This run uses the IHP SG13G2 PDK with a modified .lib file. The gates' delay, capacitance and power values were changed, so the results differ from those of the original IHP SG13G2. The other PDK files (.lef, .gds, wire RC) are unchanged.

$ cat src/rtl/chan_io_dispatch.sv
// Purpose : single-outstanding host-to-channel I/O dispatcher; decodes the
//           channel index from host_addr, broadcasts the slave access to the
//           selected channel I/O block and returns the read result/status.
// Latency : write -> host_done 2 cycles after acceptance; read -> host_done
//           1 cycle after the selected channel's ack is sampled (earliest
//           2 cycles after acceptance); bad request -> host_done next cycle.
// Backpressure: host_ready is high only in IDLE; host_req is ignored (never
//           queued) while busy.
//
// Ports:
//   io_clk, io_reset           clock, synchronous active-high reset
//   host_req/host_ready        request strobe / dispatcher idle
//   host_rd_en/host_wr_en      request direction (exactly one must be set)
//   host_addr, host_wr_data    [31:20] channel index, [19:0] slave address
//   host_done/host_err         one-cycle completion pulse / failure flag
//   host_rd_data, err_cnt      read result, saturating failure counter
//   io_sel, io_sync            one-hot channel select, one-cycle start strobe
//   io_addr/io_rd_en/io_wr_en/io_wr_data   broadcast to all channels
//   chan_rd_data, chan_rd_ack  per-channel read data and acknowledge
//
// Optional feature: define CHAN_IO_TIMEOUT_EN to enable the read-ack
// watchdog (TIMEOUT cycles in WAIT_ACK without an ack fails the read).

module chan_io_dispatch #(
  parameter int NCHAN   = 5,
  parameter int TIMEOUT = 16
) (
  input  logic                  io_clk,
  input  logic                  io_reset,
  input  logic                  host_req,
  output logic                  host_ready,
  input  logic                  host_rd_en,
  input  logic                  host_wr_en,
  input  logic [31:0]           host_addr,
  input  logic [31:0]           host_wr_data,
  output logic                  host_done,
  output logic                  host_err,
  output logic [31:0]           host_rd_data,
  output logic [7:0]            err_cnt,
  output logic [NCHAN-1:0]      io_sel,
  output logic                  io_sync,
  output logic [19:0]           io_addr,
  output logic                  io_rd_en,
  output logic                  io_wr_en,
  output logic [31:0]           io_wr_data,
  input  logic [32*NCHAN-1:0]   chan_rd_data,
  input  logic [NCHAN-1:0]      chan_rd_ack
);

  // Elaboration-time parameter range checks.
  if (NCHAN < 1 || NCHAN > 16) begin : g_bad_nchan
    $error("chan_io_dispatch: NCHAN out of range 1..16");
  end
  if (TIMEOUT < 2 || TIMEOUT > 255) begin : g_bad_timeout
    $error("chan_io_dispatch: TIMEOUT out of range 2..255");
  end

  localparam logic [1:0] S_IDLE     = 2'd0;
  localparam logic [1:0] S_ISSUE    = 2'd1;
  localparam logic [1:0] S_WAIT_ACK = 2'd2;
  localparam logic [1:0] S_DONE     = 2'd3;

  localparam logic [11:0] NCHAN_W  = 12'(NCHAN);
  localparam logic [31:0] BAD_DATA = 32'hDEAD_BEEF;

  // State and registered outputs
  logic [1:0]       state_q,      state_d;
  logic [NCHAN-1:0] io_sel_q,     io_sel_d;
  logic             io_sync_q,    io_sync_d;
  logic [19:0]      io_addr_q,    io_addr_d;
  logic             io_rd_en_q,   io_rd_en_d;
  logic             io_wr_en_q,   io_wr_en_d;
  logic [31:0]      io_wr_data_q, io_wr_data_d;
  logic             host_done_q,  host_done_d;
  logic             host_err_q,   host_err_d;
  logic [31:0]      rd_data_q,    rd_data_d;
  logic [7:0]       err_cnt_q,    err_cnt_d;
`ifdef CHAN_IO_TIMEOUT_EN
  localparam logic [7:0] TIMEOUT_C = 8'(TIMEOUT);
  logic [7:0]       wd_cnt_q,     wd_cnt_d;
`endif

  // Request decode (combinational on the host inputs, used only in IDLE)
  logic [11:0]      req_chan;
  logic             req_bad;
  logic [NCHAN-1:0] sel_dec;

  assign req_chan = host_addr[31:20];
  // A request must name an existing channel and exactly one direction.
  assign req_bad  = (req_chan >= NCHAN_W) || (host_rd_en == host_wr_en);

  always_comb begin
    sel_dec = '0;
    for (int k = 0; k < NCHAN; k++) begin
      sel_dec[k] = (req_chan == 12'(k));
    end
  end

  // Ack/data from the selected channel only; acks of other channels are
  // masked out by the registered one-hot select.
  logic        ack_hit;
  logic [31:0] sel_rd_data;

  assign ack_hit = |(chan_rd_ack & io_sel_q);

  always_comb begin
    sel_rd_data = '0;
    for (int k = 0; k < NCHAN; k++) begin
      if (io_sel_q[k]) begin
        sel_rd_data = sel_rd_data | chan_rd_data[32*k +: 32];
      end
    end
  end

  // Saturating increment of the failure counter
  logic [7:0] err_cnt_inc;
  assign err_cnt_inc = (err_cnt_q == 8'hFF) ? 8'hFF : (err_cnt_q + 8'd1);

  always_comb begin
    state_d      = state_q;
    io_sel_d     = io_sel_q;
    io_sync_d    = 1'b0;
    io_addr_d    = io_addr_q;
    io_rd_en_d   = io_rd_en_q;
    io_wr_en_d   = io_wr_en_q;
    io_wr_data_d = io_wr_data_q;
    host_done_d  = 1'b0;
    host_err_d   = 1'b0;
    rd_data_d    = rd_data_q;
    err_cnt_d    = err_cnt_q;
`ifdef CHAN_IO_TIMEOUT_EN
    wd_cnt_d     = wd_cnt_q;
`endif

    case (state_q)
      S_IDLE: begin
        if (host_req) begin
          if (req_bad) begin
            // Fail locally: channel interface is left untouched.
            state_d     = S_DONE;
            host_done_d = 1'b1;
            host_err_d  = 1'b1;
            rd_data_d   = BAD_DATA;
            err_cnt_d   = err_cnt_inc;
          end else begin
            state_d      = S_ISSUE;
            io_sel_d     = sel_dec;
            io_sync_d    = 1'b1;
            io_addr_d    = host_addr[19:0];
            io_rd_en_d   = host_rd_en;
            io_wr_en_d   = host_wr_en;
            io_wr_data_d = host_wr_data;
          end
        end
      end

      S_ISSUE: begin
        if (io_rd_en_q) begin
          if (ack_hit) begin
            // Ack coincident with io_sync is a valid completion.
            state_d     = S_DONE;
            host_done_d = 1'b1;
            rd_data_d   = sel_rd_data;
          end else begin
            state_d = S_WAIT_ACK;
`ifdef CHAN_IO_TIMEOUT_EN
            wd_cnt_d = 8'd0;
`endif
          end
        end else begin
          state_d     = S_DONE;
          host_done_d = 1'b1;
        end
      end

      S_WAIT_ACK: begin
        if (ack_hit) begin
          state_d     = S_DONE;
          host_done_d = 1'b1;
          rd_data_d   = sel_rd_data;
        end
`ifdef CHAN_IO_TIMEOUT_EN
        // Counter holds the number of WAIT_ACK cycles already spent; the
        // read fails after TIMEOUT of them without an ack.
        else if ((wd_cnt_q + 8'd1) == TIMEOUT_C) begin
          state_d     = S_DONE;
          host_done_d = 1'b1;
          host_err_d  = 1'b1;
          rd_data_d   = BAD_DATA;
          err_cnt_d   = err_cnt_inc;
        end else begin
          wd_cnt_d = wd_cnt_q + 8'd1;
        end
`endif
      end

      S_DONE: begin
        // Channel interface held through the done cycle, released after.
        state_d    = S_IDLE;
        io_sel_d   = '0;
        io_rd_en_d = 1'b0;
        io_wr_en_d = 1'b0;
      end

      default: begin
        state_d = S_IDLE;
      end
    endcase
  end

  always_ff @(posedge io_clk) begin
    if (io_reset) begin
      state_q      <= S_IDLE;
      io_sel_q     <= '0;
      io_sync_q    <= 1'b0;
      io_addr_q    <= '0;
      io_rd_en_q   <= 1'b0;
      io_wr_en_q   <= 1'b0;
      io_wr_data_q <= '0;
      host_done_q  <= 1'b0;
      host_err_q   <= 1'b0;
      rd_data_q    <= '0;
      err_cnt_q    <= '0;
`ifdef CHAN_IO_TIMEOUT_EN
      wd_cnt_q     <= '0;
`endif
    end else begin
      state_q      <= state_d;
      io_sel_q     <= io_sel_d;
      io_sync_q    <= io_sync_d;
      io_addr_q    <= io_addr_d;
      io_rd_en_q   <= io_rd_en_d;
      io_wr_en_q   <= io_wr_en_d;
      io_wr_data_q <= io_wr_data_d;
      host_done_q  <= host_done_d;
      host_err_q   <= host_err_d;
      rd_data_q    <= rd_data_d;
      err_cnt_q    <= err_cnt_d;
`ifdef CHAN_IO_TIMEOUT_EN
      wd_cnt_q     <= wd_cnt_d;
`endif
    end
  end

  assign host_ready   = (state_q == S_IDLE);
  assign host_done    = host_done_q;
  assign host_err     = host_err_q;
  assign host_rd_data = rd_data_q;
  assign err_cnt      = err_cnt_q;
  assign io_sel       = io_sel_q;
  assign io_sync      = io_sync_q;
  assign io_addr      = io_addr_q;
  assign io_rd_en     = io_rd_en_q;
  assign io_wr_en     = io_wr_en_q;
  assign io_wr_data   = io_wr_data_q;

endmodule

$ cat config.mk
export PLATFORM = ihp-sg13g2
export DESIGN_NAME = chan_io_dispatch
export DESIGN_NICKNAME = d
export VERILOG_FILES = /design/src/rtl/chan_io_dispatch.sv
export SDC_FILE = /design/constraint.sdc
export NUM_CORES = 1
export LEC_CHECK = 0
export BUFFER_PORTS_ARGS = -buffer_cell sg13g2_buf_2
export CAP_MARGIN = 20
export CORE_ASPECT_RATIO = 0.8
export CORE_MARGIN = 24
export CORE_UTILIZATION = 42
export CTS_BUF_LIST = sg13g2_buf_16
export DETAILED_ROUTE_END_ITERATION = 10
export LIB_FILES = /design/modified/sg13g2_stdcell_typ_1p20V_25C.lib
export PLACE_DENSITY = 0.89
export SETUP_SLACK_MARGIN = 0.3
export SLEW_MARGIN = 25
export SYNTH_ARGS = -nofsm -noshare
export SYNTH_HDL_FRONTEND = slang
export SYNTH_SLANG_ARGS = --single-unit
$ cat constraint.sdc
create_clock -name io_clk -period 2.18 [get_ports io_clk]
set_clock_uncertainty 0.1 [all_clocks]
set_input_delay 0.654 -clock io_clk [delete_from_list [all_inputs] [get_ports io_clk]]
set_output_delay 0.654 -clock io_clk [all_outputs]
set_load 0.01 [all_outputs]
$ cat ihp-sg13g2_excerpts/config.mk
# Excerpt of ihp-sg13g2/config.mk
# A value set with ?= is a default, which the design's own settings replace.
export DONT_USE_CELLS += \
sg13g2_lgcp_1 \
sg13g2_sighold \
sg13g2_slgcp_1 \
sg13g2_dfrbp_2
export IO_PLACER_V ?= Metal2
export IO_PLACER_H ?= Metal3
export MIN_ROUTING_LAYER    ?= Metal2
export MAX_ROUTING_LAYER    ?= Metal5
$ cat ihp-sg13g2_excerpts/tech.lef
# Excerpt of ihp-sg13g2/lef/sg13g2_tech.lef
LAYER Metal1
  TYPE ROUTING ;
  DIRECTION HORIZONTAL ;
  PITCH 0.42 ;
  WIDTH 0.16 ;
END Metal1
LAYER Metal2
  TYPE ROUTING ;
  DIRECTION VERTICAL ;
  PITCH 0.48 ;
  WIDTH 0.20 ;
END Metal2
LAYER Metal3
  TYPE ROUTING ;
  DIRECTION HORIZONTAL ;
  PITCH 0.42 ;
  WIDTH 0.20 ;
END Metal3
LAYER Metal4
  TYPE ROUTING ;
  DIRECTION VERTICAL ;
  PITCH 0.48 ;
  WIDTH 0.20 ;
END Metal4
LAYER Metal5
  TYPE ROUTING ;
  DIRECTION HORIZONTAL ;
  PITCH 0.42 ;
  WIDTH 0.20 ;
END Metal5
# Excerpt of ihp-sg13g2/lef/sg13g2_stdcell.lef
SITE CoreSite
  CLASS CORE ;
  SIZE 0.48 BY 3.78 ;
END CoreSite
$ cat ihp-sg13g2_excerpts/setRC.tcl
# Excerpt of ihp-sg13g2/setRC.tcl
# kohm/um and pF/um, for estimates until the routed wires are extracted.
set_layer_rc -layer Metal2 -resistance 2.53519E-03 -capacitance 1.69121E-04
set_layer_rc -layer Metal3 -resistance 1.54329E-03 -capacitance 1.82832E-04
set_layer_rc -layer Metal4 -resistance 6.31424E-04 -capacitance 1.66454E-04
set_layer_rc -layer Metal5 -resistance 6.84051E-04 -capacitance 8.57431E-05
set_wire_rc -signal -resistance 2.07259E-03 -capacitance 1.73072E-04
set_wire_rc -clock -resistance 2.48603E-03 -capacitance 1.44812E-04
$ cat ihp-sg13g2_excerpts/modified/cells.lib
/* modified .lib: these are not the original PDK's values */
/* Excerpt of the modified library that the flow read. It holds, for a selection of cell families,
   the type with the most instances after synthesis of run 1. It also covers part of the worst setup
   path after synthesis of run 1. Delay tables are given for some arcs of that path, cut to the rows
   and columns near its slews and loads. Further tables are examples, with their first few index
   points only. Other cells, attributes and tables are omitted. */
/* /design/modified/sg13g2_stdcell_typ_1p20V_25C.lib (modified) */
library (sg13g2_stdcell_typ_1p20V_25C) {
  delay_model : table_lookup;
  capacitive_load_unit (1,pf);
  leakage_power_unit : "1pW";
  time_unit : "1ns";
  voltage_unit : "1V";
  nom_voltage : 1.2;
  power_lut_template (POWER_7x7ds1) {
    variable_1 : input_transition_time;
    variable_2 : total_output_net_capacitance;
  }
  lu_table_template (TIMING_DELAY_7x7ds1) {
    variable_1 : input_net_transition;
    variable_2 : total_output_net_capacitance;
  }
  power_lut_template (passive_POWER_7x1ds1) {
    variable_1 : input_transition_time;
  }
  cell (sg13g2_a21oi_1) {
    area : 9.072;
    cell_leakage_power : 68.6862;
    pin (Y) {
      direction : "output";
      function : "!((A1*A2)+B1)";
      timing () {
        related_pin : "A2";
        timing_sense : negative_unate;
        timing_type : combinational;
        cell_fall (TIMING_DELAY_7x7ds1) {
          index_1 ("0.0186, 0.0966");
          index_2 ("0.001, 0.0234");
          values ( \
            "0.0406656, 0.128566", \
            "0.0674484, 0.163292" \
          );
        }
      }
      internal_power () {
        related_pin : "B1";
        rise_power (POWER_7x7ds1) {
          index_1 ("0.0186, 0.0966");
          index_2 ("0.001, 0.0234");
          values ( \
            "0.00174178, 0.0020893", \
            "0.00169561, 0.00189601" \
          );
        }
      }
    }
    pin (A1) {
      direction : "input";
      capacitance : 0.00304406;
    }
    pin (A2) {
      direction : "input";
      capacitance : 0.00307998;
    }
    pin (B1) {
      direction : "input";
      capacitance : 0.00290707;
    }
  }
  cell (sg13g2_and4_1) {
    area : 14.5152;
    cell_leakage_power : 83.5499;
    pin (X) {
      direction : "output";
      function : "(A*B*C*D)";
      timing () {
        related_pin : "A";
        timing_sense : positive_unate;
        timing_type : combinational;
        cell_rise (TIMING_DELAY_7x7ds1) {
          index_1 ("0.0186, 0.0966, 0.174");
          index_2 ("0.001, 0.0234");
          values ( \
            "0.103543, 0.178951", \
            "0.130913, 0.206946", \
            "0.153267, 0.230134" \
          );
        }
      }
    }
    pin (A) {
      direction : "input";
      capacitance : 0.00244086;
    }
    pin (B) {
      direction : "input";
      capacitance : 0.00257066;
    }
    pin (C) {
      direction : "input";
      capacitance : 0.00256593;
    }
    pin (D) {
      direction : "input";
      capacitance : 0.00257412;
    }
  }
  cell (sg13g2_buf_1) {
    area : 7.2576;
    cell_leakage_power : 98.1821;
    pin (X) {
      direction : "output";
      function : "A";
    }
    pin (A) {
      direction : "input";
      capacitance : 0.00269343;
    }
  }
  cell (sg13g2_buf_4) {
    area : 14.5152;
    pin (X) {
      direction : "output";
      function : "A";
      timing () {
        related_pin : "A";
        timing_sense : positive_unate;
        timing_type : combinational;
        cell_fall (TIMING_DELAY_7x7ds1) {
          index_1 ("0.0186, 0.0966, 0.174");
          index_2 ("0.001, 0.0936");
          values ( \
            "0.0899202, 0.18237", \
            "0.143777, 0.237679", \
            "0.179316, 0.276222" \
          );
        }
      }
    }
    pin (A) {
      direction : "input";
      capacitance : 0.00440556;
    }
  }
  cell (sg13g2_dfrbpq_1) {
    area : 48.9888;
    cell_leakage_power : 387.992;
    pin (Q) {
      direction : "output";
      function : "IQ";
      timing () {
        related_pin : "CLK";
        timing_sense : non_unate;
        timing_type : rising_edge;
        cell_rise (TIMING_DELAY_7x7ds1) {
          index_1 ("0.0186, 0.0966");
          index_2 ("0.001, 0.0234");
          values ( \
            "0.171943, 0.243712", \
            "0.213271, 0.285672" \
          );
        }
      }
    }
    pin (CLK) {
      direction : "input";
      capacitance : 0.00420991;
      internal_power () {
        rise_power (passive_POWER_7x1ds1) {
          index_1 ("0.0186, 0.0966");
          values ( \
            "0.00651761, 0.00628969" \
          );
        }
      }
    }
    pin (D) {
      direction : "input";
      capacitance : 0.00215782;
    }
    pin (RESET_B) {
      direction : "input";
      capacitance : 0.00773172;
    }
    ff (IQ,IQN) {
      clear : "RESET_B'";
      clocked_on : "CLK";
      next_state : "D";
    }
  }
  cell (sg13g2_inv_1) {
    area : 5.4432;
    cell_leakage_power : 40.322;
    pin (Y) {
      direction : "output";
      function : "!(A)";
      timing () {
        related_pin : "A";
        timing_sense : negative_unate;
        timing_type : combinational;
        cell_rise (TIMING_DELAY_7x7ds1) {
          index_1 ("0.0186, 0.0966, 0.174");
          index_2 ("0.001, 0.0234, 0.039");
          values ( \
            "0.027968, 0.11546, 0.174266", \
            "0.0541734, 0.173235, 0.234385", \
            "0.0672646, 0.219001, 0.287282" \
          );
        }
      }
    }
    pin (A) {
      direction : "input";
      capacitance : 0.00341227;
    }
  }
  cell (sg13g2_mux2_1) {
    area : 18.144;
    cell_leakage_power : 206.925;
    pin (X) {
      direction : "output";
      function : "(!S*A0)+(S*A1)";
      timing () {
        related_pin : "A0";
        timing_sense : positive_unate;
        timing_type : combinational;
        cell_rise (TIMING_DELAY_7x7ds1) {
          index_1 ("0.0186, 0.0966, 0.174");
          index_2 ("0.001, 0.0234, 0.039");
          values ( \
            "0.100314, 0.189982, 0.246345", \
            "0.145406, 0.235497, 0.291982", \
            "0.176091, 0.267316, 0.323983" \
          );
        }
      }
    }
    pin (A0) {
      direction : "input";
      capacitance : 0.00314202;
    }
    pin (A1) {
      direction : "input";
      capacitance : 0.00325961;
    }
    pin (S) {
      direction : "input";
      capacitance : 0.00570685;
    }
  }
  cell (sg13g2_nand2_1) {
    area : 7.2576;
    cell_leakage_power : 47.9349;
    pin (Y) {
      direction : "output";
      function : "!(A*B)";
      timing () {
        related_pin : "B";
        timing_sense : negative_unate;
        timing_type : combinational;
        cell_rise (TIMING_DELAY_7x7ds1) {
          index_1 ("0.0186, 0.0966");
          index_2 ("0.001, 0.0234");
          values ( \
            "0.0259495, 0.0884323", \
            "0.0511919, 0.130804" \
          );
        }
      }
      internal_power () {
        related_pin : "B";
        rise_power (POWER_7x7ds1) {
          index_1 ("0.0186, 0.0966, 0.174");
          index_2 ("0.001, 0.0234, 0.039");
          values ( \
            "0.00136189, 0.00146489, 0.00144766", \
            "0.00125538, 0.00136985, 0.00137348", \
            "0.0013366, 0.0013268, 0.00135271" \
          );
        }
      }
    }
    pin (A) {
      direction : "input";
      capacitance : 0.0034054;
    }
    pin (B) {
      direction : "input";
      capacitance : 0.00351418;
    }
  }
  cell (sg13g2_nor3_1) {
    area : 9.072;
    cell_leakage_power : 44.6895;
    pin (Y) {
      direction : "output";
      function : "!(A+B+C)";
    }
    pin (A) {
      direction : "input";
      capacitance : 0.00343252;
    }
    pin (B) {
      direction : "input";
      capacitance : 0.00344538;
    }
    pin (C) {
      direction : "input";
      capacitance : 0.00330459;
    }
  }
  cell (sg13g2_nor4_2) {
    area : 21.7728;
    pin (Y) {
      direction : "output";
      function : "!(A+B+C+D)";
      timing () {
        related_pin : "D";
        timing_sense : negative_unate;
        timing_type : combinational;
        cell_rise (TIMING_DELAY_7x7ds1) {
          index_1 ("0.0186, 0.0966, 0.174");
          index_2 ("0.001, 0.0468");
          values ( \
            "0.0740964, 0.404498", \
            "0.102979, 0.434982", \
            "0.124248, 0.467475" \
          );
        }
      }
    }
    pin (A) {
      direction : "input";
      capacitance : 0.00656512;
    }
    pin (B) {
      direction : "input";
      capacitance : 0.00651756;
    }
    pin (C) {
      direction : "input";
      capacitance : 0.00646615;
    }
    pin (D) {
      direction : "input";
      capacitance : 0.00630873;
    }
  }
  cell (sg13g2_o21ai_1) {
    area : 9.072;
    cell_leakage_power : 105.111;
    pin (Y) {
      direction : "output";
      function : "!((A1+A2)*B1)";
      timing () {
        related_pin : "A1";
        timing_sense : negative_unate;
        timing_type : combinational;
        cell_rise (TIMING_DELAY_7x7ds1) {
          index_1 ("0.0186, 0.0966, 0.174");
          index_2 ("0.001, 0.0234, 0.039");
          values ( \
            "0.107615, 0.360039, 0.532884", \
            "0.153511, 0.412212, 0.585512", \
            "0.183353, 0.456862, 0.630796" \
          );
        }
      }
    }
    pin (A1) {
      direction : "input";
      capacitance : 0.00387728;
    }
    pin (A2) {
      direction : "input";
      capacitance : 0.00384169;
    }
    pin (B1) {
      direction : "input";
      capacitance : 0.00369107;
    }
  }
  cell (sg13g2_or4_1) {
    area : 14.5152;
    cell_leakage_power : 74.4654;
    pin (X) {
      direction : "output";
      function : "(A+B+C+D)";
      timing () {
        related_pin : "A";
        timing_sense : positive_unate;
        timing_type : combinational;
        cell_fall (TIMING_DELAY_7x7ds1) {
          index_1 ("0.0186, 0.0966");
          index_2 ("0.001, 0.0234");
          values ( \
            "0.253402, 0.371677", \
            "0.289014, 0.40726" \
          );
        }
      }
    }
    pin (A) {
      direction : "input";
      capacitance : 0.00390765;
    }
    pin (B) {
      direction : "input";
      capacitance : 0.0037707;
    }
    pin (C) {
      direction : "input";
      capacitance : 0.00372123;
    }
    pin (D) {
      direction : "input";
      capacitance : 0.00359726;
    }
  }
  cell (sg13g2_tiehi) {
    area : 7.2576;
    cell_leakage_power : 55.7435;
    pin (L_HI) {
      direction : "output";
      function : "1";
    }
  }
  cell (sg13g2_xor2_1) {
    area : 14.5152;
    cell_leakage_power : 179.272;
    pin (X) {
      direction : "output";
      function : "(A^B)";
      timing () {
        related_pin : "A";
        timing_sense : non_unate;
        timing_type : combinational;
        cell_rise (TIMING_DELAY_7x7ds1) {
          index_1 ("0.0186, 0.0966");
          index_2 ("0.001, 0.0234, 0.039");
          values ( \
            "0.0663606, 0.215454, 0.317567", \
            "0.0986937, 0.252857, 0.355303" \
          );
        }
      }
    }
    pin (A) {
      direction : "input";
      capacitance : 0.00718159;
    }
    pin (B) {
      direction : "input";
      capacitance : 0.00641951;
    }
  }
}
The following results are with the modified .lib, not the original.
* Yosys cells after proc, flatten, opt, wreduce, memory -nomap -nowiden
Cells that the tools add are included.
Operators by class: $add $sub $neg 1, order comparisons 1, equality and inequality tests 14, mux-type cells 32, bitwise gates (word level) 8, reduce and logical (&&, ||, !) cells 13
Operators with widths (number):
- 32-bit two-way mux | 9
- 32-bit bitwise OR | 4
- 32-bit one-hot mux with 3 select lines | 1
- 12-bit by 2-bit == test with 1-bit output, second input constant | 2
- 12-bit by 1-bit == test with 1-bit output, second input constant | 1
- 12-bit by 3-bit == test with 1-bit output, second input constant | 1
- 12-bit by 3-bit >= comparator with 1-bit output, second input constant | 1
- 12-bit logical NOT | 1
- 1-bit two-way mux | 10
- 5-bit two-way mux | 2
- 5-bit one-hot mux with 2 select lines | 1
- 3-bit AND reduction | 3
- 8-bit by 1-bit adder with 8-bit output, second input constant | 1
- 8-bit == test, second input constant | 1
- 2-bit two-way mux | 4
- 8-bit two-way mux | 1
- 2-bit != test, second input constant | 4
- 2-bit one-hot mux with 4 select lines | 1
- 5-bit AND | 1
- 5-bit OR reduction | 1
- 2-bit == test, second input constant | 2
- 1-bit one-hot mux with 2 select lines | 2
- 4-bit AND reduction | 1
- 1-bit inverter | 3
- 11 further kinds | 11
Storage, ports and cells: bits in registers 104, output and inout bits 103, word-level logic and storage cells 80

* Depth between registers and ports, before layout
Gate-level depths: netlist of run 1.
depth in word-level cells 12, mapped depth 9, depth with buffers taken out 5

* Worst setup path after synthesis of run 1
Ideal clock, no wire load.
path kind input port to flip-flop, start input host_addr[24], end register io_addr_q[19] (netlist: io_addr[19]), setup time 142 ps, arrival 1933 ps, setup slack 4 ps, stages on the path 8, buffers on the path 3, cells stage by stage or4_1 -> nor4_2 -> nand4_1 -> buf_2 -> buf_4 -> buf_8 -> nand2_1 -> a21oi_1
Between the ends: word-level cells in the longest chain between the ends 4
RTL lines:
- start: declaration | RTL line 34 | input logic [31:0] host_addr,
- 12-bit by 3-bit >= comparator with 1-bit output | RTL line 90 | assign req_bad = (req_chan >= NCHAN_W) || (host_rd_en == host_wr_en);
- 1-bit logical OR | RTL line 90
- 1-bit inverter (no line)
- 3-bit AND reduction (no line)
- end signal: assignment | RTL line 231 | io_addr_q <= io_addr_d;
- end: declaration | RTL line 70 | logic [19:0] io_addr_q, io_addr_d;
Every way passes these cells. A chain may end at the register's enable or synchronous reset.

* Worst setup path in the final report of run 1
start input host_addr[31], end register io_sel_q[2] (netlist: io_sel[2])
Between the ends: word-level cells in the longest chain between the ends 4, elaborated cells on any way between the ends 8, classes of those cells order compare (1); eq/ne (2); mux (3); reduce/logical (2)
RTL lines:
- 12-bit by 3-bit >= comparator with 1-bit output / 12-bit by 2-bit == test with 1-bit output (equally long branches) | RTL line 90, 95
- 1-bit logical OR / 5-bit two-way mux (equally long branches) | RTL line 90, 138
- 2-bit != test (no line) / 5-bit two-way mux (equally long branches)
- 3-bit AND reduction (no line) / 5-bit one-hot mux with 2 select lines (equally long branches)
- end signal: assignment | RTL line 229 | io_sel_q <= io_sel_d;
- end: declaration | RTL line 68 | logic [NCHAN-1:0] io_sel_q, io_sel_d;
Parallel ways exist; a longest one is shown, timed or not. The select of a mux whose other input is x is not followed.

* Cells and area after synthesis of run 1, for the excerpt's cell types
Instances and area:
- nand2_1 | number 157, total area 1139.4 µm²
- dfrbpq_1 | number 104, total area 5094.8 µm²
- a21oi_1 | number 73, total area 662.3 µm²
- nor3_1 | number 56, total area 508.0 µm²
- buf_1 | number 38, total area 275.8 µm²
- and4_1 | number 28, total area 406.4 µm²
- buf_4 | number 9, total area 130.6 µm²
- o21ai_1 | number 5, total area 45.4 µm²
- inv_1 | number 3, total area 16.3 µm²
- mux2_1 | number 2, total area 36.3 µm²
- nor4_2 | number 1, total area 21.8 µm²
- or4_1 | number 1, total area 14.5 µm²
- xor2_1 | number 1, total area 14.5 µm²
- tiehi | number 1, total area 7.3 µm²
- types not in the excerpt (15) | number 137, total area 1427.3 µm²
- total | number 616, total area 9800.7 µm²

* Worst setup path after synthesis of run 1, arc by arc
Ideal clock, no wire load.
Launch: path kind input port to flip-flop, input arrival 0.6540 ns
Arcs:
- or4_1 | timing arc A -> X, edge in and out fall -> fall, slew at the input 0.0000 ns, fanout 1, output load 0.0061 pF, cell delay 0.2718 ns
- nor4_2 | timing arc D -> Y, edge in and out fall -> rise, slew at the input 0.0706 ns, fanout 8, output load 0.0254 pF, cell delay 0.2701 ns
- nand4_1 | timing arc D -> Y, edge in and out rise -> fall, slew at the input 0.3237 ns, fanout 1, output load 0.0031 pF, cell delay 0.1667 ns
- buf_2 | timing arc A -> X, edge in and out fall -> fall, slew at the input 0.1030 ns, fanout 5, output load 0.0160 pF, cell delay 0.1728 ns
- buf_4 | timing arc A -> X, edge in and out fall -> fall, slew at the input 0.0574 ns, fanout 10, output load 0.0472 pF, cell delay 0.1632 ns
- buf_8 | timing arc A -> X, edge in and out fall -> fall, slew at the input 0.0732 ns, fanout 10, output load 0.0338 pF, cell delay 0.1450 ns
- nand2_1 | timing arc B -> Y, edge in and out fall -> rise, slew at the input 0.0430 ns, fanout 1, output load 0.0031 pF, cell delay 0.0403 ns
- a21oi_1 | timing arc A2 -> Y, edge in and out rise -> fall, slew at the input 0.0304 ns, fanout 1, output load 0.0022 pF, cell delay 0.0494 ns
End of the path: arrival 1.9332 ns, data required time 1.9375 ns, setup slack 0.0043 ns

The following results are with the modified .lib, not the original.
==> results of run 1 <==
==> worst register-to-register path: cells and delay by family, from the launching register on <==
family	cells	stage delay, ns
simple gates	4	0.62
buf+inv	2	0.47
flops	1	0.30
compound gates	1	0.22
==> report_power, final <==
part	total [mW]	internal (mW)	switching, mW
logic	0.364	0.173	0.191
registers	1.58	1.55	0.0287
clock network	1.73	1.04	0.684
total	3.67	2.77	0.904
==> sequential cells by signal, indices dropped and copies added, names as in the netlist, 2 cells and up <==
| name | count |
|---|---|
| io_wr_data | 32 |
| err_cnt | 8 |
| io_addr | 20 |
| io_sel | 5 |
| host_rd_data | 32 |
| state_q | 2 |
==> cell usage in the layout (no fill, tap or decap), types with 3 or more instances in the layout <==
cell        n
and4_1     27
a21oi_2    21
buf_1      59
nand2b_1    3
buf_8      18
o21ai_1     5
nand2_1   136
buf_2     352
nor2_1      5
a22oi_1    66
nor3_2     34
buf_16     22
and3_1      6
nand2_2    21
dfrbpq_1  104
buf_4       6
nor2b_1     4
inv_1      11
nor3_1     22
nand3_1    18
nand4_1     6
and2_1      7
tiehi     104
a21oi_1    52
==> what timing repair did <==
| action | CTS | global route |
|---|---|---|
| setup buffers | 8 | 2 |
| gates resized for setup | 81 | 33 |
| pin swaps | 33 | 15 |
| endpoints found under the setup margin | 97 | 99 |
==> stage by stage <==
step           power, mW  std cells  worst slack (ns)
3_3_place_gp        1.91       1086            -0.157
5_1_grt             3.81       1123             0.156
6_report            3.67       1123             0.200
2_1_floorplan       1.70        719            0.0276
3_5_place_dp        1.92       1088            -0.372
4_1_cts             3.69       1121             0.182
==> metal layers <==
layer	GRT usage	routed length (um)	vias to the layer above
Metal1	-	-	3185
Metal2	0.272	17900	2761
Metal3	0.166	14300	168
Metal4	0.000110	1060	0
Metal5	0	0	-
==> final cells by class <==
type | count | area share
Clock buffer | 17 | 0.0494
Multi-Input combinational cell | 447 | 0.293
Clock inverter | 8 | 0.00279
Inverter | 3 | 0.00105
Timing Repair Buffer | 440 | 0.279
Sequential cell | 104 | 0.326
Tie cell | 104 | 0.0483
==> logic make-up (layout without fill, tap and decap cells) <==
family,Yosys count,after routing,synth area share
multiplexers,2,2,0.00370
AO/OA/AOI/OAI,146,146,0.148
AND/OR/NAND/NOR,298,298,0.267
flip-flops,104,104,0.520
other,1,104,0.000741
buffers and inverters,64,468,0.0591
XOR/XNOR,1,1,0.00148
==> worst max-delay path by stage <==
stage                     endpoint           from  slack [ns]
finish                   io_sel[2]  host_addr[31]        0.20
global route            io_addr[7]  host_addr[31]        0.16
CTS                 io_wr_data[11]  host_addr[31]        0.18
detailed placement   io_wr_data[4]  host_addr[24]       -0.37
global placement    io_wr_data[23]  host_addr[24]       -0.16
floorplan              io_addr[19]  host_addr[24]        0.03
==> flow_summary_export.csv, run 1 <==
group,metric,value,unit
drt,dr.pass1.iters,4,
worst_hold_path,min_path_type,"flop to flop",
cts,ctsHtreeMaxLevel,4,
setup_path,rr_worst_depth,7,
synthesis,syn_avg_cell_area,15.9,um^2
floorplanning,die_width,219,um
setup_path,rrSetupSlack,0.32,ns
setup_path,worstPathRequired,2.27,ns
timing,setup-violations-final,0,
finish,syn_to_final_growth,59.3,%
setup_path,cp_slowest_cell,"or4_1",
floorplanning,dieArea,40400,um^2
setup_path,cp.depth,7,
cts,clock_sinks,104,
power,ir_drop,0.0123,V
power,leakagePower,492,nW
setup_path,rr_endpoint,"host_rd_data[12]",
timing,rsz0062_at_grt,"yes",
finish,antennaDiodeCount,0,
placed_design,gp_congestion,0.624,
global_routing,grt_pass1_vias,6350,
finish,drive_gt1_frac,0.427,
floorplanning,die_h,185,um
global_routing,grt_max_degree,17,
global_routing,antenna_found_initial,0,
setup_path,worstSetupStartpointType,"input port",
drt,dr_total_vias,6114,
finish,fin_nets,1351,
setup_path,crit_path_max_fanout,4,
timing,drv_fanout,1,
setup_path,cpLargestDelayFamily,"simple AND/OR/NAND/NOR gates",
global_routing,track_usage,0.106,
synthesis,ys_seq_elements,104,
drt,drtIter0Drc,445,
synthesis,synth.area.top_cells,"dfrbpq_1, nand2_1, a22oi_1, a21oi_1, nor3_1",
global_routing,gr-total-overflow,0,
cts,insertion_delay,0.35,ns
finish,multiInputGateArea,4570,um^2
synthesis,synth_top_area_frac,0.520,
synthesis,synth_top_flop_cell,"dfrbpq_1",
finish,seq_area,5090,um^2
setup_path,arrival,2.06,ns
setup_path,crit_chain,"buf_8 -> or4_1 -> nor4_2 -> nand4_1 -> buf_2 -> and2_2 -> o21ai_1",
timing,fin_crit,1.98,ns
setup_path,end_kind,"flop",
drt,routed_wirelength,33300,um
placed_design,port-buffer-count,336,
power,power_density,235,nW/um^2
setup_path,reg2reg_from,"state_q[0]",
cts,cts_buffers,17,
timing,setup_tns,0,ns
finish,fin_util,0.693,
status,violations,"max-fanout violations",
timing,fmax,505,MHz
setup_path,path_class,"input port to flop",
timing,max_slew_margin,0.878,
drt,drt.antenna.violating_nets,0,
synthesis,synth_area,9800,um^2
timing,tightest_slew,0.306,ns
status,status,"complete, but fails checks",
timing,maxSlewViolCount,0,
flow_run,maxCapViolCount,0,
worst_hold_path,whs_path_depth,2,
cts,path_clk_slew,0.04,ns
floorplanning,start_util,0.435,
synthesis,yosys-top-cells-count,"nand2_1, dfrbpq_1, a21oi_1",
drt,drc,0,
synthesis,netlist_instances,616,
drt,wl_per_cell,29.7,um
finish,num-fill-cells,1087,
floorplanning,rows,35,
cts,cts_tree,"built",
timing,hold_viol,0,
finish,fin_area,15600,um^2
cts,cts-hold-fix-buffers,0,
synthesis,synth.distinct_cells,29,
synthesis,yosysTopAreaCell,"dfrbpq_1",
setup_path,cp_num_buf_inv,2,
placed_design,placed_area,14000,um^2
cts,cts_buffer_depth,2,
synthesis,ys_seq_area_frac,0.520,
cts,cts_root_buf,"buf_16",
global_routing,grt_pass1_wl,48100,um
setup_path,slowest_delay,0.29,ns
placed_design,dpl.hpwl,28000,um
floorplanning,io_pins,337,
floorplanning,taps,0,
timing,hold_ws,0.222,ns
worst_hold_path,hp-start,"io_wr_data[24]",
timing,min_period_over_period,0.908,
synthesis,yosysMostFrequentCell,"nand2_1",
worst_hold_path,holdPathEnd,"io_wr_data[24]",
drt,vias_per_cell,5.44,
floorplanning,core_area,22500,um^2
synthesis,yosys_warnings,1,
Power figures use the tool's default switching activity.
==> run 2: changes to the inputs <==
--- a/config.mk
+++ b/config.mk
@@ -8,7 +8,6 @@
 export BUFFER_PORTS_ARGS = -buffer_cell sg13g2_buf_2
 export CAP_MARGIN = 20
 export CORE_ASPECT_RATIO = 0.8
-export CORE_MARGIN = 24
 export CORE_UTILIZATION = 42
 export CTS_BUF_LIST = sg13g2_buf_16
 export DETAILED_ROUTE_END_ITERATION = 10
The following results are with the modified .lib, not the original.
==> flow_summary_export.csv, run 2 (synthesized netlist as in run 1, its figures left out) <==
group,metric,value,unit
status,status,"complete, but fails checks",
status,violations,"max-fanout violations",
timing,setup-violations-final,0,
cts,cts_buffer_depth,2,
power,p_clk_frac,0.473,
cts,cts_buffers,17,
finish,layout_commonest_cell,"buf_2",
cts,ctsHtreeMaxLevel,4,
floorplanning,taps,0,
global_routing,gr-total-overflow,0,
timing,max_slew_margin,0.885,
setup_path,end_kind,"flop",
setup_path,crit_path_max_fanout,8,
finish,fin_nets,1347,
finish,final_cell_mix,"buf_2, nand2_1, dfrbpq_1, tiehi, a21oi_1",
setup_path,worstSetupStartpointType,"input port",
drt,wl_per_cell,27.4,um
cts,cts-hold-fix-buffers,0,
global_routing,use_metal3,0.172,
global_routing,antenna_found_initial,0,
global_routing,metal4_usage,0.000770,
timing,min_period_over_period,0.921,
timing,fin_crit,2.01,ns
global_routing,grt_util_metal2,0.293,
drt,wl_metal3,12900,um
drt,vias_per_cell,5.44,
finish,syn_to_final_growth,55.3,%
finish,antennaDiodeCount,0,
floorplanning,dieArea,35300,um^2
drt,drtIter0Drc,368,
floorplanning,start_util,0.435,
global_routing,track_usage,0.113,
power,power_density,240,nW/um^2
power,switching_share,0.244,
worst_hold_path,hp-start,"io_wr_data[30]",
timing,rsz0062_at_grt,"yes",
power,internal_power,2.76,mW
finish,drive_gt1_frac,0.374,
power,ir_drop,0.00269,V
cts,cts_tree,"built",
drt,drt.antenna.violating_nets,0,
drt,metal2_length,16400,um
setup_path,critPathLaunch,"host_addr[24]",
floorplanning,rows,35,
power,pwr-share-comb,0.095,
drt,dr_wl_metal4,1360,um
placed_design,place_inst,1088,
global_routing,grt_max_degree,17,
timing,hold_viol,0,
global_routing,grt_pass1_vias,6200,
drt,drc,0,
floorplanning,die_h,172,um
floorplanning,core_area,22500,um^2
cts,insertion_delay,0.35,ns
floorplanning,die_width,206,um
placed_design,port-buffer-count,336,
cts,clock_sinks,104,
power,p_seq_frac,0.432,
setup_path,path_class,"input port to flop",
setup_path,arrival,2.11,ns
cts,path_clk_slew,0.04,ns
timing,drv_fanout,1,
drt,dr.pass1.iters,4,
floorplanning,io_pins,337,
drt,routed_wirelength,30600,um
finish,fin_util,0.675,
setup_path,worstPathRequired,2.28,ns
power,leakagePower,507,nW
placed_design,gp_congestion,0.596,
power,p_sw,0.891,mW
drt,dr_total_vias,6089,
global_routing,grt_pass1_wl,44900,um
cts,cts_root_buf,"buf_16",
timing,fmax,498,MHz
worst_hold_path,min_path_type,"flop to flop",
flow_run,maxCapViolCount,0,
finish,layoutNonFillerInstCount,1119,
timing,maxSlewViolCount,0,
power,power.total,3.66,mW
setup_path,reg2reg_from,"state_q[0]",
timing,tightest_slew,0.289,ns
placed_design,pre_cts_slack,-0.273,ns
global_routing,grt.busiest_layer,"Metal2",
placed_design,dpl.hpwl,26100,um
timing,layout_setup_ws,0.173,ns
## run 2: path summary, 6_finish.rpt
| path | to | slack, ns | cells past startpoint |
|---|---|---|---|
| min | io_wr_data[30] | 0.22 | 2 |
| max | io_wr_data[5] | 0.17 | 9 |
| max reg2reg | host_rd_data[21] | 0.31 | 8 |
| min reg2reg | io_wr_data[30] | 0.22 | 2 |
## run 2: cell type report
type | instances | area, um^2
Clock buffer | 17 | 771
Fill cell | 1135 | 7320
Tie cell | 104 | 755
Sequential cell | 104 | 5090
Inverter | 3 | 16.3
Clock inverter | 8 | 43.5
Timing Repair Buffer | 436 | 4320
Multi-Input combinational cell | 447 | 4220
## run 2: power by group through the flow
stage	clock (mW)	combinational [mW]	sequential, mW
CTS	1.76	0.338	1.58
floorplan	0	0.107	1.60
global route	1.82	0.378	1.58
finish	1.73	0.348	1.58
global placement	0	0.322	1.59
detailed placement	0	0.330	1.60
## run 2: metrics by stage
stage / hold WS, ns / area (um^2) / TNS [ns]
2_1_floorplan: 0.226 / 10700 / 0
3_3_place_gp: 0.210 / 14100 / -11.22
3_5_place_dp: 0.214 / 14100 / -16.24
4_1_cts: 0.227 / 15100 / 0
5_1_grt: 0.242 / 15200 / 0
6_report: 0.224 / 15200 / 0
## run 2: worst max-delay path, cell delays in order
cell and delay (ns):
buf_8 0.08, or4_1 0.30, nor4_2 0.19, buf_2 0.22, and4_2 0.20, buf_8 0.16, buf_2 0.15, nand2_1 0.07
a21oi_1 0.07
## run 2: metal layers
metal	vias to the layer above	part of all wire
Metal5	-	0.0014
Metal4	2	0.044
Metal3	198	0.42
Metal2	2718	0.53
Metal1	3171	-
## run 2: what timing repair did
item                       CTS  global route
resized for setup           30            12
setup endpoints to repair   95            98
pin swaps                    3             2
setup buffers                3             3
==> run 3: changes to the inputs <==
--- a/config.mk
+++ b/config.mk
@@ -7,12 +7,12 @@
 export LEC_CHECK = 0
 export BUFFER_PORTS_ARGS = -buffer_cell sg13g2_buf_2
 export CAP_MARGIN = 20
-export CORE_ASPECT_RATIO = 0.8
-export CORE_UTILIZATION = 42
+export CORE_ASPECT_RATIO = 1.1
+export CORE_UTILIZATION = 50
 export CTS_BUF_LIST = sg13g2_buf_16
 export DETAILED_ROUTE_END_ITERATION = 10
 export LIB_FILES = /design/modified/sg13g2_stdcell_typ_1p20V_25C.lib
-export PLACE_DENSITY = 0.89
+export PLACE_DENSITY = 0.95
 export SETUP_SLACK_MARGIN = 0.3
 export SLEW_MARGIN = 25
 export SYNTH_ARGS = -nofsm -noshare
==> constraint.sdc (replaced) <==
create_clock -name io_clk -period 2.5 [get_ports io_clk]
set_clock_uncertainty 0.1 [all_clocks]
set_input_delay 0.75 -clock io_clk [delete_from_list [all_inputs] [get_ports io_clk]]
set_output_delay 0.75 -clock io_clk [all_outputs]
set_load 0.01 [all_outputs]
The following results are with the modified .lib, not the original.
==> flow_summary_export.csv, run 3 (synthesized netlist as in run 1, its figures left out) <==
group,metric,value,unit
floorplanning,io_pins,337,
timing,tightest_slew,0.320,ns
floorplanning,dieArea,30600,um^2
global_routing,track_usage,0.131,
finish,fin_nets,1328,
floorplanning,core_area,19100,um^2
timing,fmax,476,MHz
global_routing,grt_pass1_wl,45300,um
floorplanning,rows,38,
worst_hold_path,hp-start,"io_addr[2]",
floorplanning,start_util,0.513,
cts,ctsHtreeMaxLevel,4,
placed_design,dpl.hpwl,25500,um
finish,final_cell_mix,"buf_2, nand2_1, dfrbpq_1, tiehi, a21oi_1",
floorplanning,die_width,169,um
setup_path,crit_path_max_fanout,7,
drt,drt.antenna.violating_nets,0,
global_routing,gr-total-overflow,0,
floorplanning,taps,0,
timing,max_slew_margin,0.872,
drt,vias_per_cell,5.59,
timing,fin_crit,2.10,ns
worst_hold_path,min_path_type,"flop to flop",
cts,cts_buffer_depth,2,
power,leakagePower,338,nW
cts,cts_buffers,17,
setup_path,cpLargestDelayFamily,"simple AND/OR/NAND/NOR gates",
setup_path,critPathLaunch,"host_addr[25]",
drt,drtIter0Drc,522,
cts,cts_tree,"built",
cts,cts_root_buf,"buf_16",
timing,setup_tns,0,ns
floorplanning,die_h,182,um
setup_path,path_class,"input port to flop",
global_routing,grt_pass1_vias,6193,
power,ir_drop,0.00993,V
timing,hold_viol,0,
status,status,"complete, but fails checks",
cts,cts_setup_buffers,0,
setup_path,worstSetupStartpointType,"input port",
cts,cts-hold-fix-buffers,0,
power,power_density,218,nW/um^2
global_routing,antenna_found_initial,0,
placed_design,port-buffer-count,336,
drt,drc,0,
cts,insertion_delay,0.35,ns
timing,setup-violations-final,0,
timing,maxSlewViolCount,0,
drt,wl_per_cell,27.5,um
timing,hold_ws,0.230,ns
setup_path,worstPathRequired,2.60,ns
placed_design,gp_congestion,0.604,
status,violations,"max-fanout violations",
setup_path,end_kind,"flop",
flow_run,maxCapViolCount,0,
global_routing,grt_max_degree,17,
timing,min_period_over_period,0.840,
drt,dr_total_vias,6153,
setup_path,reg2reg_from,"state_q[0]",
setup_path,crit_chain,"buf_2 -> or4_1 -> nor4_2 -> a21oi_1 -> buf_2 -> nor3_1 -> nor3_1",
setup_path,cp_slowest_cell,"or4_1",
timing,drv_fanout,1,
finish,fin_util,0.762,
finish,syn_to_final_growth,48.4,%
power,power.total,3.17,mW
finish,layout_commonest_cell,"buf_2",
setup_path,arrival,2.20,ns
setup_path,cp_num_buf_inv,2,
drt,routed_wirelength,30200,um
drt,dr.pass1.iters,5,
cts,path_clk_slew,0.04,ns
finish,drive_gt1_frac,0.338,
finish,antennaDiodeCount,0,
timing,rsz0062_at_grt,"yes",
cts,clock_sinks,104,
setup_path,slowest_delay,0.29,ns
[run 3: changes by cell type in the layout (fill, tap and decap cells not counted), moves of 2 or more]
cell / previous run / this run
buf_4: 9 / 3
nor3_2: 9 / 0
buf_16: 20 / 17
a21oi_1: 71 / 73
a21oi_2: 2 / 0
nand2_2: 2 / 0
nor3_1: 47 / 56
buf_8: 21 / 4
nand2_1: 155 / 157
buf_1: 53 / 63
buf_2: 350 / 347
[run 3: per-stage QoR]
| step | instance area, um^2 | std cells | worst slack, ns |
|---|---|---|---|
| 3_3_place_gp | 13700 | 1075 | 0.0765 |
| 2_1_floorplan | 10600 | 719 | 0.248 |
| 4_1_cts | 14500 | 1100 | 0.402 |
| 6_report | 14500 | 1100 | 0.400 |
| 5_1_grt | 14500 | 1100 | 0.286 |
| 3_5_place_dp | 13700 | 1075 | 0.0457 |
[run 3: worst reg2reg max path: cells and delay by family, from the launching register on]
kind | cells | stage delay, ns
AO/OA/AOI/OAI | 1 | 0.23
AND/OR/NAND/NOR | 4 | 0.62
flip-flops | 1 | 0.29
buffers and inverters | 2 | 0.63
[run 3: area by class of cell]
class / instances / area, um^2
clock buffers: 17 / 771
repair buffers: 417 / 3740
fillers: 851 / 4550
flip-flops and latches: 104 / 5090
multi-input cells: 447 / 4120
tie cells: 104 / 755
clock inverters: 8 / 43.5
inverters: 3 / 16.3
[run 3: timing repair]
action | CTS | global route
endpoints found under the hold margin | 0 | 0
resized for setup | 0 | 1
endpoints found under the setup margin | 0 | 6
[run 3: per-layer routing]
| layer | vias up | share of wire | wire length (um) | GRT usage |
|---|---|---|---|---|
| Metal4 | 0 | 0.043 | 1300 | 0.00207 |
| Metal2 | 2813 | 0.50 | 15100 | 0.327 |
| Metal3 | 211 | 0.46 | 13800 | 0.206 |
| Metal5 | - | 0 | 0 | 0 |
| Metal1 | 3129 | - | - | - |
[run 3: final timing paths]
check	endpoint	slack (ns)	depth (start not counted)
worst min register to register	io_addr[2]	0.23	2
worst max-delay path	host_rd_data[6]	0.40	7
worst max register to register	host_rd_data[21]	0.47	7
worst min-delay path	io_addr[2]	0.23	2
[run 3: power by group]
part | switching [mW] | internal, mW
clock | 0.603 | 0.908
sequential | 0.0216 | 1.35
combinational | 0.153 | 0.131
